--- config.mk ---
export PLATFORM = ihp-sg13g2
export DESIGN_NAME = ad_serdes_in_align
export DESIGN_NICKNAME = d
export VERILOG_FILES = /design/src/rtl/ad_serdes_pkg.sv /design/src/rtl/ad_serdes_in_lane_align.sv /design/src/rtl/ad_serdes_in_align.sv
export SDC_FILE = /design/constraint.sdc
export NUM_CORES = 1
export LEC_CHECK = 0
export ABC_AREA = 1
export BUFFER_PORTS_ARGS = -buffer_cell sg13g2_buf_2
export CORE_MARGIN = 18
export CORE_UTILIZATION = 30
export DETAILED_ROUTE_END_ITERATION = 16
export GPL_TIMING_DRIVEN = 1
export MAX_ROUTING_LAYER = Metal4
export PLACE_DENSITY = 0.46
export SLEW_MARGIN = 10
export SYNTH_ARGS = -nofsm -noshare
export SYNTH_HDL_FRONTEND = slang
export SYNTH_SLANG_ARGS = --single-unit
--- constraint.sdc ---
create_clock -name clk -period 3.5 [get_ports clk]
set_input_delay 0.7 -clock clk [delete_from_list [all_inputs] [get_ports clk]]
set_output_delay 0.7 -clock clk [all_outputs]
set_load 0.01 [all_outputs]
--- src/rtl/ad_serdes_pkg.sv ---
// Shared types and helpers for the LVDS receive word aligner.
// Lane state encoding, counter sizing and the default training word.
package ad_serdes_pkg;

    typedef enum logic [2:0] {
        ST_IDLE   = 3'd0,
        ST_SEARCH = 3'd1,
        ST_CHECK  = 3'd2,
        ST_LOCKED = 3'd3,
        ST_FAIL   = 3'd4
    } lane_state_e;

    localparam logic [7:0] DEFAULT_TRAIN_PATTERN = 8'hB8;

    // Bits needed to hold values 0..max_val; never narrower than one bit.
    function automatic int cnt_width(input int max_val);
        if (max_val < 2) begin
            return 1;
        end else begin
            return $clog2(max_val + 1);
        end
    endfunction

endpackage

--- src/rtl/ad_serdes_in_lane_align.sv ---
// One receive lane: previous-word register, barrel select, alignment FSM and counters.
// With AD_SERDES_IN_ALIGN_ERRCNT_EN defined, also counts mismatching words while locked.
module ad_serdes_in_lane_align
    import ad_serdes_pkg::*;
#(
    parameter int                       SERDES_FACTOR = 8,
    parameter logic [SERDES_FACTOR-1:0] TRAIN_PATTERN = SERDES_FACTOR'(DEFAULT_TRAIN_PATTERN),
    parameter int                       MATCH_COUNT   = 16
)(
    input  logic                     clk,
    input  logic                     rst_n,
    input  logic                     i_align_req,
    input  logic                     i_in_valid,
    input  logic [SERDES_FACTOR-1:0] i_data,
`ifdef AD_SERDES_IN_ALIGN_ERRCNT_EN
    input  logic                     i_check_en,
    output logic [15:0]              o_err_cnt,
`endif
    output logic [SERDES_FACTOR-1:0] o_data,
    output logic                     o_locked,
    output lane_state_e              o_state
);

    localparam int OFS_W = cnt_width(SERDES_FACTOR - 1);
    localparam int MC_W  = cnt_width(MATCH_COUNT);
    localparam int SC_W  = cnt_width(2 * SERDES_FACTOR);
    localparam logic [OFS_W-1:0] OFS_LAST = OFS_W'(SERDES_FACTOR - 1);
    localparam logic [MC_W-1:0]  MC_LOCK  = MC_W'(MATCH_COUNT);
    localparam logic [SC_W-1:0]  SC_FAIL  = SC_W'(2 * SERDES_FACTOR);

    lane_state_e                r_state, w_state_nxt;
    logic [OFS_W-1:0]           r_offset, w_offset_nxt, w_ofs_inc;
    logic [MC_W-1:0]            r_match_cnt, w_match_nxt;
    logic [SC_W-1:0]            r_slip_cnt, w_slip_nxt, w_slip_inc;
    logic [SERDES_FACTOR-1:0]   r_prev, r_word, w_sel;
    logic [2*SERDES_FACTOR-1:0] w_cat_sh;
    logic                       r_locked, w_locked_nxt, w_hit;

    // Offset k picks {cur[k-1:0], prev[SF-1:k]}: the older word sits in the low half.
    assign w_cat_sh   = {i_data, r_prev} >> r_offset;
    assign w_sel      = w_cat_sh[SERDES_FACTOR-1:0];
    assign w_hit      = (w_sel == TRAIN_PATTERN);
    assign w_slip_inc = r_slip_cnt + SC_W'(1);
    assign w_ofs_inc  = (r_offset == OFS_LAST) ? {OFS_W{1'b0}} : r_offset + OFS_W'(1);

    // Lane state register.
    always_ff @(posedge clk) begin
        if (!rst_n) begin
            r_state <= ST_IDLE;
        end else begin
            r_state <= w_state_nxt;
        end
    end

    // Next state plus offset/counter updates; align_req beats any arriving word.
    always_comb begin
        w_state_nxt  = r_state;
        w_offset_nxt = r_offset;
        w_match_nxt  = r_match_cnt;
        w_slip_nxt   = r_slip_cnt;
        if (i_align_req) begin
            w_state_nxt  = ST_SEARCH;
            w_offset_nxt = {OFS_W{1'b0}};
            w_match_nxt  = {MC_W{1'b0}};
            w_slip_nxt   = {SC_W{1'b0}};
        end else if (i_in_valid) begin
            case (r_state)
                ST_SEARCH, ST_CHECK: begin
                    if (w_hit) begin
                        w_match_nxt = (r_state == ST_SEARCH) ? MC_W'(1) : r_match_cnt + MC_W'(1);
                        w_state_nxt = (w_match_nxt == MC_LOCK) ? ST_LOCKED : ST_CHECK;
                    end else begin
                        w_match_nxt = {MC_W{1'b0}};
                        w_slip_nxt  = w_slip_inc;
                        if (w_slip_inc == SC_FAIL) begin
                            w_state_nxt = ST_FAIL;
                        end else begin
                            w_state_nxt  = ST_SEARCH;
                            w_offset_nxt = w_ofs_inc;
                        end
                    end
                end
                default: w_state_nxt = r_state;
            endcase
        end else begin
            w_state_nxt = r_state;
        end
    end

    // Lock flag follows the state it will enter, so it registers alongside the state.
    always_comb begin
        w_locked_nxt = (w_state_nxt == ST_LOCKED);
    end

    // Datapath registers: counters, offset, previous word and aligned output word.
    always_ff @(posedge clk) begin
        if (!rst_n) begin
            r_offset    <= {OFS_W{1'b0}};
            r_match_cnt <= {MC_W{1'b0}};
            r_slip_cnt  <= {SC_W{1'b0}};
            r_prev      <= {SERDES_FACTOR{1'b0}};
            r_word      <= {SERDES_FACTOR{1'b0}};
            r_locked    <= 1'b0;
        end else begin
            r_offset    <= w_offset_nxt;
            r_match_cnt <= w_match_nxt;
            r_slip_cnt  <= w_slip_nxt;
            r_locked    <= w_locked_nxt;
            if (i_in_valid) begin
                r_prev <= i_data;
                r_word <= w_sel;
            end else begin
                r_prev <= r_prev;
                r_word <= r_word;
            end
        end
    end

`ifdef AD_SERDES_IN_ALIGN_ERRCNT_EN
    logic [15:0] r_err_cnt;

    // Saturating count of bad aligned words seen while locked and checking.
    always_ff @(posedge clk) begin
        if (!rst_n) begin
            r_err_cnt <= 16'h0000;
        end else if (i_align_req) begin
            r_err_cnt <= 16'h0000;
        end else if (i_in_valid && i_check_en && (r_state == ST_LOCKED) && !w_hit
                     && (r_err_cnt != 16'hFFFF)) begin
            r_err_cnt <= r_err_cnt + 16'd1;
        end else begin
            r_err_cnt <= r_err_cnt;
        end
    end

    assign o_err_cnt = r_err_cnt;
`endif

    assign o_data   = r_word;
    assign o_locked = r_locked;
    assign o_state  = r_state;

endmodule

--- src/rtl/ad_serdes_in_align.sv ---
// Receive word aligner: one lane aligner per SERDES lane plus link-wide done/fail status.
// Optional per-lane error counters are enabled with AD_SERDES_IN_ALIGN_ERRCNT_EN.
module ad_serdes_in_align
    import ad_serdes_pkg::*;
#(
    parameter int                       SERDES_FACTOR = 8,
    parameter int                       DATA_WIDTH    = 16,
    parameter logic [SERDES_FACTOR-1:0] TRAIN_PATTERN = SERDES_FACTOR'(DEFAULT_TRAIN_PATTERN),
    parameter int                       MATCH_COUNT   = 16
)(
    input  logic                                  clk,
    input  logic                                  rst_n,
    input  logic                                  align_req,
    input  logic                                  in_valid,
    input  logic [DATA_WIDTH*SERDES_FACTOR-1:0]   data_in,
`ifdef AD_SERDES_IN_ALIGN_ERRCNT_EN
    input  logic                                  check_en,
    output logic [DATA_WIDTH*16-1:0]              err_cnt,
`endif
    output logic                                  out_valid,
    output logic [DATA_WIDTH*SERDES_FACTOR-1:0]   data_out,
    output logic [DATA_WIDTH-1:0]                 locked,
    output logic                                  align_done,
    output logic                                  align_fail
);

    lane_state_e w_state [DATA_WIDTH];
    logic        w_all_end, w_any_fail;
    logic        r_out_valid, r_align_done, r_align_fail;

    genvar g;
    generate
        for (g = 0; g < DATA_WIDTH; g++) begin : g_lane
            ad_serdes_in_lane_align #(
                .SERDES_FACTOR (SERDES_FACTOR),
                .TRAIN_PATTERN (TRAIN_PATTERN),
                .MATCH_COUNT   (MATCH_COUNT)
            ) u_lane (
                .clk         (clk),
                .rst_n       (rst_n),
                .i_align_req (align_req),
                .i_in_valid  (in_valid),
                .i_data      (data_in[g*SERDES_FACTOR +: SERDES_FACTOR]),
`ifdef AD_SERDES_IN_ALIGN_ERRCNT_EN
                .i_check_en  (check_en),
                .o_err_cnt   (err_cnt[g*16 +: 16]),
`endif
                .o_data      (data_out[g*SERDES_FACTOR +: SERDES_FACTOR]),
                .o_locked    (locked[g]),
                .o_state     (w_state[g])
            );
        end
    endgenerate

    // Link is finished only when no lane is still idle or hunting.
    always_comb begin
        w_all_end  = 1'b1;
        w_any_fail = 1'b0;
        for (int l = 0; l < DATA_WIDTH; l++) begin
            w_all_end  = w_all_end & ((w_state[l] == ST_LOCKED) | (w_state[l] == ST_FAIL));
            w_any_fail = w_any_fail | (w_state[l] == ST_FAIL);
        end
    end

    // Registered qualifier and link status.
    always_ff @(posedge clk) begin
        if (!rst_n) begin
            r_out_valid  <= 1'b0;
            r_align_done <= 1'b0;
            r_align_fail <= 1'b0;
        end else begin
            r_out_valid  <= in_valid;
            r_align_done <= w_all_end;
            r_align_fail <= w_all_end & w_any_fail;
        end
    end

    assign out_valid  = r_out_valid;
    assign align_done = r_align_done;
    assign align_fail = r_align_fail;

endmodule

==> impl_metrics.toml, run 1 <==
[run_status]
status = "finished, violations left"
violations = "max-fanout violations"

[clock_network]
numClockSinks = 531
postCtsSetupBuffers = 0
insertion_delay_ps = 360
cts.clk_slew.worst_paths_ps = 20
cts_resized = 0
cts_buffers = 84
tritoncts = "built"
postCtsHoldBufs = 0
clk_path_buf_depth = 3
htreeDepth = 4
clockRootBuffer = "buf_16"

[final_layout]
final_core_util = 0.346
drive_above_1_share = 0.117
area_growth_syn_to_layout_pct = 14.7
num-fill-cells = 13500
fin_area_sq_mm = 0.0692
final_nets = 5491
layout_common_cells = "nand2_1, dfrbpq_1, tiehi"
layout_commonest_cell = "nand2_1"

[routing]
via_per_inst = 5.43
avgRoutedWirePerCell_microns = 24.6
drt_pre_antenna_iters = 6
vias = 29200
routed_wl_microns = 132000
drtAntennaViolNets = 0
first_iter_violations = 1133
drc_errors = 0

[global_route]
track_usage = 0.0997
antenna_found_initial = 3
grt_pass1_vias = 30600
busiest_layer = "Metal2"
grt.metal2_usage = 0.171
use_metal3 = 0.123
grt_pass1_wl_microns = 203000
grt_max_degree = 17
gr-usage-metal4 = 0
grt_remaining_overflow = 0

[placement]
gp_congestion = 0.611
io_buffer_count = 278
placedInstanceArea_sq_mm = 0.0648
dpl.hpwl_microns = 106000

[logic_synthesis]
synth_seq_cells = 531
yosysUniqueCellTypes = 36
avgSynthCellArea_sq_um = 13.5
syn_inst = 4458
synth_area_sq_mm = 0.0603
ys_seq_area_frac = 0.431
synth_warnings = 1

[floorplan]
dieHeight_microns = 484
rows = 118
ios = 279
start_util = 0.302
core_sq_mm = 0.200
n_tap_cell = 0
dieArea_sq_mm = 0.235
die_w_microns = 484

[timing]
finalHoldViolCount = 0
min_period_ps = 2110
worstMarginPinSlew_ps = 429
report.final.slew_viol_count = 0
relSlewSlack = 0.829
rsz0062_at_grt = "no"
max_freq_ghz = 0.474
setup_violations = 0
drv_fanout = 1
finClkSkew_ps = 13.2
finalSetupTns_ps = 0
period_share = 0.602

[job]
maxCapViolCount = 0

[worst_setup_path]
critical_path_required_ps = 3720
cp-end-kind = "register"
cp.arrival_ps = 2320
worst-setup-path-type = "in -> reg"
cp-start-kind = "input pin"
crit_fanout = 8

[pwr]
leakagePower_nw = 8370
p_per_area_mw_per_mm2 = 229
peakVddDrop_v = 0.00801

[hold_path]
hold_class = "reg -> reg"
-- through the flow --
step	setup WS, ps	instances	power (mW)	hold WS [ps]
after floorplan	1770	4988	9.46	260
after global placement	968	5273	9.84	269
after detailed placement	920	5273	9.84	274
after CTS	1360	5371	16.0	280
after global routing	1150	5372	16.4	303
final	1390	5372	15.9	280
-- flip-flops by register name, summed over array words and instances, names as in the netlist --
register and count:
align_done 1, align_fail 1, g_lane.u_lane.o_data 128, g_lane.u_lane.o_locked 16, g_lane.u_lane.o_state 48, g_lane.u_lane.r_match_cnt 80
g_lane.u_lane.r_offset 48, g_lane.u_lane.r_prev 128, g_lane.u_lane.r_slip_cnt 80, out_valid 1
-- final cells by class --
class | instances | area (sq um) | area share
inverters | 416 | 2570 | 0.0371
tie cells | 531 | 3850 | 0.0557
diodes | 1 | 5.44 | 0.0000787
clock buffers | 98 | 4450 | 0.0642
repair buffers | 578 | 4720 | 0.0682
flip-flops and latches | 531 | 26000 | 0.376
multi-input cells | 3217 | 27600 | 0.399
-- metal layers --
metal   part of all wire  routed length [microns]
Metal2              0.53                    70400
Metal3              0.46                    60500
Metal4            0.0095                     1250
Metal5                 0                        0
-- synth_stat cells --
library cell | instances | area share
a21o_1 | 4 | 0.00084
a21oi_1 | 399 | 0.060
a21oi_2 | 4 | 0.00096
a221oi_1 | 2 | 0.00048
a22oi_1 | 5 | 0.00090
and2_1 | 18 | 0.0027
and3_1 | 6 | 0.0013
buf_1 | 132 | 0.016
buf_16 | 13 | 0.0098
buf_2 | 35 | 0.0053
buf_4 | 43 | 0.010
buf_8 | 70 | 0.027
dfrbpq_1 | 531 | 0.43
inv_1 | 354 | 0.032
inv_2 | 34 | 0.0041
inv_4 | 16 | 0.0029
inv_8 | 12 | 0.0036
nand2_1 | 1079 | 0.13
nand2_2 | 111 | 0.020
nand2b_1 | 34 | 0.0051
nand2b_2 | 1 | 0.00024
nand3_1 | 419 | 0.063
nand3b_1 | 20 | 0.0042
nand4_1 | 22 | 0.0040
nor2_1 | 371 | 0.045
nor2_2 | 45 | 0.0081
nor2b_1 | 52 | 0.0078
nor2b_2 | 6 | 0.0013
nor3_1 | 128 | 0.019
nor3_2 | 16 | 0.0043
nor4_1 | 5 | 0.00090
nor4_2 | 2 | 0.00072
o21ai_1 | 396 | 0.060
tiehi | 1 | 0.00012
xnor2_1 | 53 | 0.013
xor2_1 | 19 | 0.0046
-- worst paths after layout --
check | depth (start not counted) | startpoint | to | slack [ps]
setup / recovery | 10 | in_valid | g_lane[0].u_lane.r_prev[0] | 1390
hold reg to reg | 2 | g_lane[11].u_lane.r_slip_cnt[3] | g_lane[11].u_lane.r_slip_cnt[3] | 280
hold / removal | 2 | g_lane[11].u_lane.r_slip_cnt[3] | g_lane[11].u_lane.r_slip_cnt[3] | 280
setup reg to reg | 15 | g_lane[0].u_lane.r_offset[0] | g_lane[0].u_lane.o_locked | 1490
-- power breakdown --
group	switching [mW]	internal [mW]
sequential	0.117	8.49
combinational	0.770	0.373
clock	2.04	4.06
-- worst max-delay path, cell delays in order --
cell and delay (ps):
buf_2 90, buf_1 180, buf_1 180, buf_1 280
buf_1 170, buf_1 170, buf_1 190, buf_1 180
o21ai_1 90, a21oi_1 80
-- logic make-up after synthesis --
family	count (synthesis)	share of synthesized area
flops	531	0.431
xor+xnor	72	0.0173
simple gates	2335	0.317
compound gates	810	0.123
buf+inv	709	0.111
other cells	1	0.000120
(Power assumes the default switching activity.)
==> inputs of run 2 (changes only) <==
ABC_AREA = 0   (was 1)
clock period = 2.16 ns   (was 3.5 ns; I/O delays follow)
==> run 2 against run 1 <==
Against the previous run:
- the run still ends with max-fanout violations unresolved
- utilization down 0.71 points
- combinational power grew 61%
- clock skew is 3.8 ps lower
- sequential share of layout area down 1.8 points
- global-route usage decreased by 0.35 points
- non-clock buffer count grew 90
- sequential power rose by 61%
- critical path type is now reg -> reg
- largest cell class unchanged
- largest power group unchanged
==> impl_metrics.toml, run 2 <==
[worst_setup_path]
critical_path_required_ps = 2350
slowest_stage = "dfrbpq_2"
cp-start-kind = "register"
critPathBufInv = 5
max_stage_delay_ps = 240
cp-end-kind = "register"
crit_chain = "buf_8 -> buf_1 -> buf_1 -> mux2_1 -> mux2_1 -> and3_1 -> nand4_1 -> buf_4 -> buf_1 -> nor2_2 -> mux2_1 -> a221oi_1"
crit_family = "buffers and inverters"
worst_r2r_path_depth = 12
cp.depth = 12
cp.arrival_ps = 2150
worst-setup-path-type = "reg -> reg"
crit_fanout = 8

[clock_network]
clk_path_buf_depth = 3
tritoncts = "built"
numClockSinks = 531
postCtsHoldBufs = 0
insertion_delay_ps = 360
htreeDepth = 4
cts_buffers = 84
clockRootBuffer = "buf_16"
cts.clk_slew.worst_paths_ps = 30

[final_layout]
layout_commonest_cell = "tiehi"
num-fill-cells = 14100
layout_common_cells = "tiehi, dfrbpq_1, nand2_1"
multiInputGateArea_sq_mm = 0.0321
regArea_sq_mm = 0.0260
final_nets = 4921
drive_above_1_share = 0.100
stdcell_count = 4802
area_growth_syn_to_layout_pct = 12.1
diodes = 0
final_core_util = 0.339

[logic_synthesis]
yosysMostFrequentCell = "dfrbpq_1"
syn_inst = 4092
synthXorXnorAreaFrac = 0.0190
synthSimpleGateAreaFrac = 0.227
synth_commonest_cells = "dfrbpq_1, nand2_1, nor2_1"
yosys.area.top_type = "dfrbpq_1"
yosys-top-cells-area = "dfrbpq_1, mux4_1, mux2_1, nand2_1, a21oi_1"
avgSynthCellArea_sq_um = 15.8
synth_seq_cells = 531
ys_seq_area_frac = 0.402
synth.area.mux_share = 0.148
yosysTopAreaCellShare = 0.402
synth_compound_area_frac = 0.100
synth_comb_area_leader = "simple AND/OR/NAND/NOR gates"
yosysUniqueCellTypes = 40
synth_warnings = 1
synth_ff_type = "dfrbpq_1"
synth_area_sq_mm = 0.0648

[global_route]
grt_max_degree = 17
grt_pass1_vias = 30200
grt_pass1_wl_microns = 210000
antenna_found_initial = 0
grt_remaining_overflow = 0
track_usage = 0.0962

[pwr]
peakVddDrop_v = 0.00811
leakagePower_nw = 9120
finalPower_mw = 25.6
p_per_area_mw_per_mm2 = 352

[timing]
relSlewSlack = 0.830
drv_fanout = 1
period_share = 0.907
min_period_ps = 1960
rsz0062_at_grt = "no"
fin_hold_ws_ps = 252
finalHoldViolCount = 0
finClkSkew_ps = 9.44
max_freq_ghz = 0.510
worstMarginPinSlew_ps = 427
report.final.slew_viol_count = 0
finalSetupTns_ps = 0
setup_violations = 0

[run_status]
violations = "max-fanout violations"
status = "finished, violations left"

[floorplan]
ios = 279
dieHeight_microns = 501
start_util = 0.303
n_tap_cell = 0
dieArea_sq_mm = 0.251
die_w_microns = 501
rows = 122
core_sq_mm = 0.214

[placement]
io_buffer_count = 278
dp.cells = 4700
gp_congestion = 0.623
dpl.hpwl_microns = 109000

[job]
maxCapViolCount = 0

[routing]
drtAntennaViolNets = 0
vias = 28300
via_per_inst = 5.89
first_iter_violations = 1221
drt_pre_antenna_iters = 5
avgRoutedWirePerCell_microns = 28.8
drc_errors = 0
routed_wl_microns = 138000

[hold_path]
whs_path_depth = 3
hold_class = "in -> reg"
run 2: layer usage:
layer | vias up | routed length [microns] | GRT usage
Metal5 | - | 0 | -
Metal4 | 0 | 1250 | 0.000362
Metal3 | 220 | 64700 | 0.120
Metal2 | 12800 | 72300 | 0.163
Metal1 | 15300 | - | -
run 2: worst min-delay path: cells and delay by family:
family	cells	cell delay (ps)
AO/OA/AOI/OAI	1	50
buffers and inverters	1	60
AND/OR/NAND/NOR	1	40
run 2: logic make-up (layout without fill, tap and decap cells):
| kind of cell | count (synthesis) | count (layout) |
|---|---|---|
| compound gates | 670 | 670 |
| xor+xnor | 85 | 85 |
| buf+inv | 707 | 887 |
| flops | 531 | 531 |
| mux | 377 | 377 |
| other cells | 1 | 531 |
| simple gates | 1721 | 1721 |
run 2: timing repair:
| item | 4_1_cts | 5_1_grt |
|---|---|---|
| setup endpoints to repair | 0 | 9 |
| resized for setup | 0 | 1 |
| setup buffers | 0 | 3 |
run 2: per-stage QoR:
| step | cell area (sq um) | worst slack (ps) |
|---|---|---|
| after floorplan | 68600 | 450 |
| after global placement | 68200 | 160 |
| after detailed placement | 68200 | 68.7 |
| after CTS | 72600 | 37.8 |
| after global routing | 72600 | 1.79 |
| final | 72600 | 200 |
run 2: worst paths after layout:
kind	from	end	slack [ps]
setup / recovery	g_lane[0].u_lane.r_offset[1]	g_lane[0].u_lane.o_locked	200
hold / removal	data_in[79]	g_lane[9].u_lane.r_prev[7]	250
setup reg to reg	g_lane[0].u_lane.r_offset[1]	g_lane[0].u_lane.o_locked	200
hold reg to reg	g_lane[8].u_lane.o_state[2]	g_lane[8].u_lane.o_locked	300
run 2: where the power goes:
group / switching [mW] / internal (mW)
clock network: 3.31 / 6.55
registers: 0.196 / 13.7
logic: 1.06 / 0.771
total: 4.56 / 21.0
run 2: area by class of cell:
| cell class | count | share of cell area |
|---|---|---|
| Timing Repair Buffer | 668 | 0.0773 |
| Sequential cell | 531 | 0.358 |
| Clock buffer | 98 | 0.0609 |
| Inverter | 120 | 0.00929 |
| Tie cell | 531 | 0.0531 |
| Clock inverter | 1 | 0.0000999 |
| Multi-Input combinational cell | 2853 | 0.441 |
==> inputs of run 3 (changes only) <==
PLACE_DENSITY = 0.47   (was 0.46)
==> run 3 against run 2 <==
Against the previous run:
- the flow still finishes with violations (max-fanout violations)
- cell count decreased by 0.17%
- routed wire length decreased by 0.11%
- sequential cell count unchanged
==> impl_metrics.toml, run 3 (synthesis gave the netlist of run 2 again) <==
[pwr]
p_per_area_mw_per_mm2 = 352
peakVddDrop_v = 0.00595
leakagePower_nw = 9130

[worst_setup_path]
cp-start-kind = "register"
cp.depth = 10
cp.arrival_ps = 2170
critical_path_required_ps = 2380
max_stage_delay_ps = 370
slowest_stage = "a221oi_1"
cp-end-kind = "register"
worst_r2r_path_depth = 10
crit_chain = "buf_2 -> buf_1 -> inv_1 -> o21ai_1 -> or3_1 -> a221oi_1 -> a221oi_1 -> buf_2 -> nand3_1 -> a21oi_1"
crit_fanout = 8
crit_family = "compound AO/OA/AOI/OAI gates"
worst-setup-path-type = "reg -> reg"
critPathBufInv = 4

[placement]
io_buffer_count = 278
dpl.hpwl_microns = 109000
gp_congestion = 0.615

[timing]
max_freq_ghz = 0.514
finalSetupTns_ps = 0
min_period_ps = 1950
report.final.slew_viol_count = 0
worstMarginPinSlew_ps = 417
setup_violations = 0
finalHoldViolCount = 0
fin_hold_ws_ps = 254
finClkSkew_ps = 9.08
relSlewSlack = 0.834
drv_fanout = 1
rsz0062_at_grt = "no"
period_share = 0.901

[floorplan]
ios = 279
dieHeight_microns = 501
start_util = 0.303
rows = 122
n_tap_cell = 0
core_sq_mm = 0.214
dieArea_sq_mm = 0.251
die_w_microns = 501

[clock_network]
postCtsHoldBufs = 0
clockRootBuffer = "buf_16"
postCtsSetupBuffers = 0
clk_path_buf_depth = 3
cts.clk_slew.worst_paths_ps = 20
cts_buffers = 84
tritoncts = "built"
cts_resized = 0
htreeDepth = 4
numClockSinks = 531
insertion_delay_ps = 350

[final_layout]
final_core_util = 0.339
layout_common_cells = "dfrbpq_1, tiehi, nand2_1"
multiInputGateArea_sq_mm = 0.0321
final_nets = 4913
diodes = 0
regArea_sq_mm = 0.0260
area_growth_syn_to_layout_pct = 12.0
num-fill-cells = 14100
drive_above_1_share = 0.0985

[routing]
drtAntennaViolNets = 0
first_iter_violations = 1221
vias = 28500
routed_wl_microns = 138000
via_per_inst = 5.94
drc_errors = 0
avgRoutedWirePerCell_microns = 28.8
drt_pre_antenna_iters = 6

[global_route]
grt_max_degree = 17
track_usage = 0.0966
grt_remaining_overflow = 0
grt_pass1_vias = 30200
antenna_found_initial = 0
grt_pass1_wl_microns = 211000

[hold_path]
hold_class = "in -> reg"
whs_path_depth = 3

[job]
maxCapViolCount = 0

[run_status]
status = "finished, violations left"
violations = "max-fanout violations"
## run 3: tightest hold or removal path, cell delays in order
cell and delay [ps]:
buf_2 60, nand2_1 30, a21oi_1 50
## run 3: report_power, final
| part | switching (mW) | internal, mW |
|---|---|---|
| logic | 1.05 | 0.774 |
| registers | 0.194 | 13.7 |
| clock network | 3.33 | 6.52 |
## run 3: per-stage QoR
stage	power, mW	instance area [sq um]	instances	setup WS, ps
after floorplan	15.3	68600	4622	450
after global placement	15.8	68100	4695	205
after detailed placement	15.8	68100	4695	157
after CTS	25.8	72600	4794	205
after global routing	26.5	72600	4794	3.71
final	25.6	72600	4794	215
## run 3: final cells by class
class                   count  area share
clock buffers              97      0.0606
clock inverters             2    0.000225
inverters                 120     0.00930
multi-input cells        2853       0.442
flip-flops and latches    531       0.358
tie cells                 531      0.0531
repair buffers            660      0.0764
## run 3: worst paths after layout
kind	start	to	slack, ps
max	g_lane[9].u_lane.r_offset[1]	g_lane[9].u_lane.r_slip_cnt[1]	210
min	data_in[79]	g_lane[9].u_lane.r_prev[7]	250
max reg2reg	g_lane[9].u_lane.r_offset[1]	g_lane[9].u_lane.r_slip_cnt[1]	210
min reg2reg	g_lane[9].u_lane.o_state[2]	g_lane[9].u_lane.o_locked	300
## run 3: routing by layer
layer | wire [microns] | track usage
Metal5 | 0 | -
Metal4 | 1790 | 0.000165
Metal3 | 64300 | 0.119
Metal2 | 72000 | 0.166
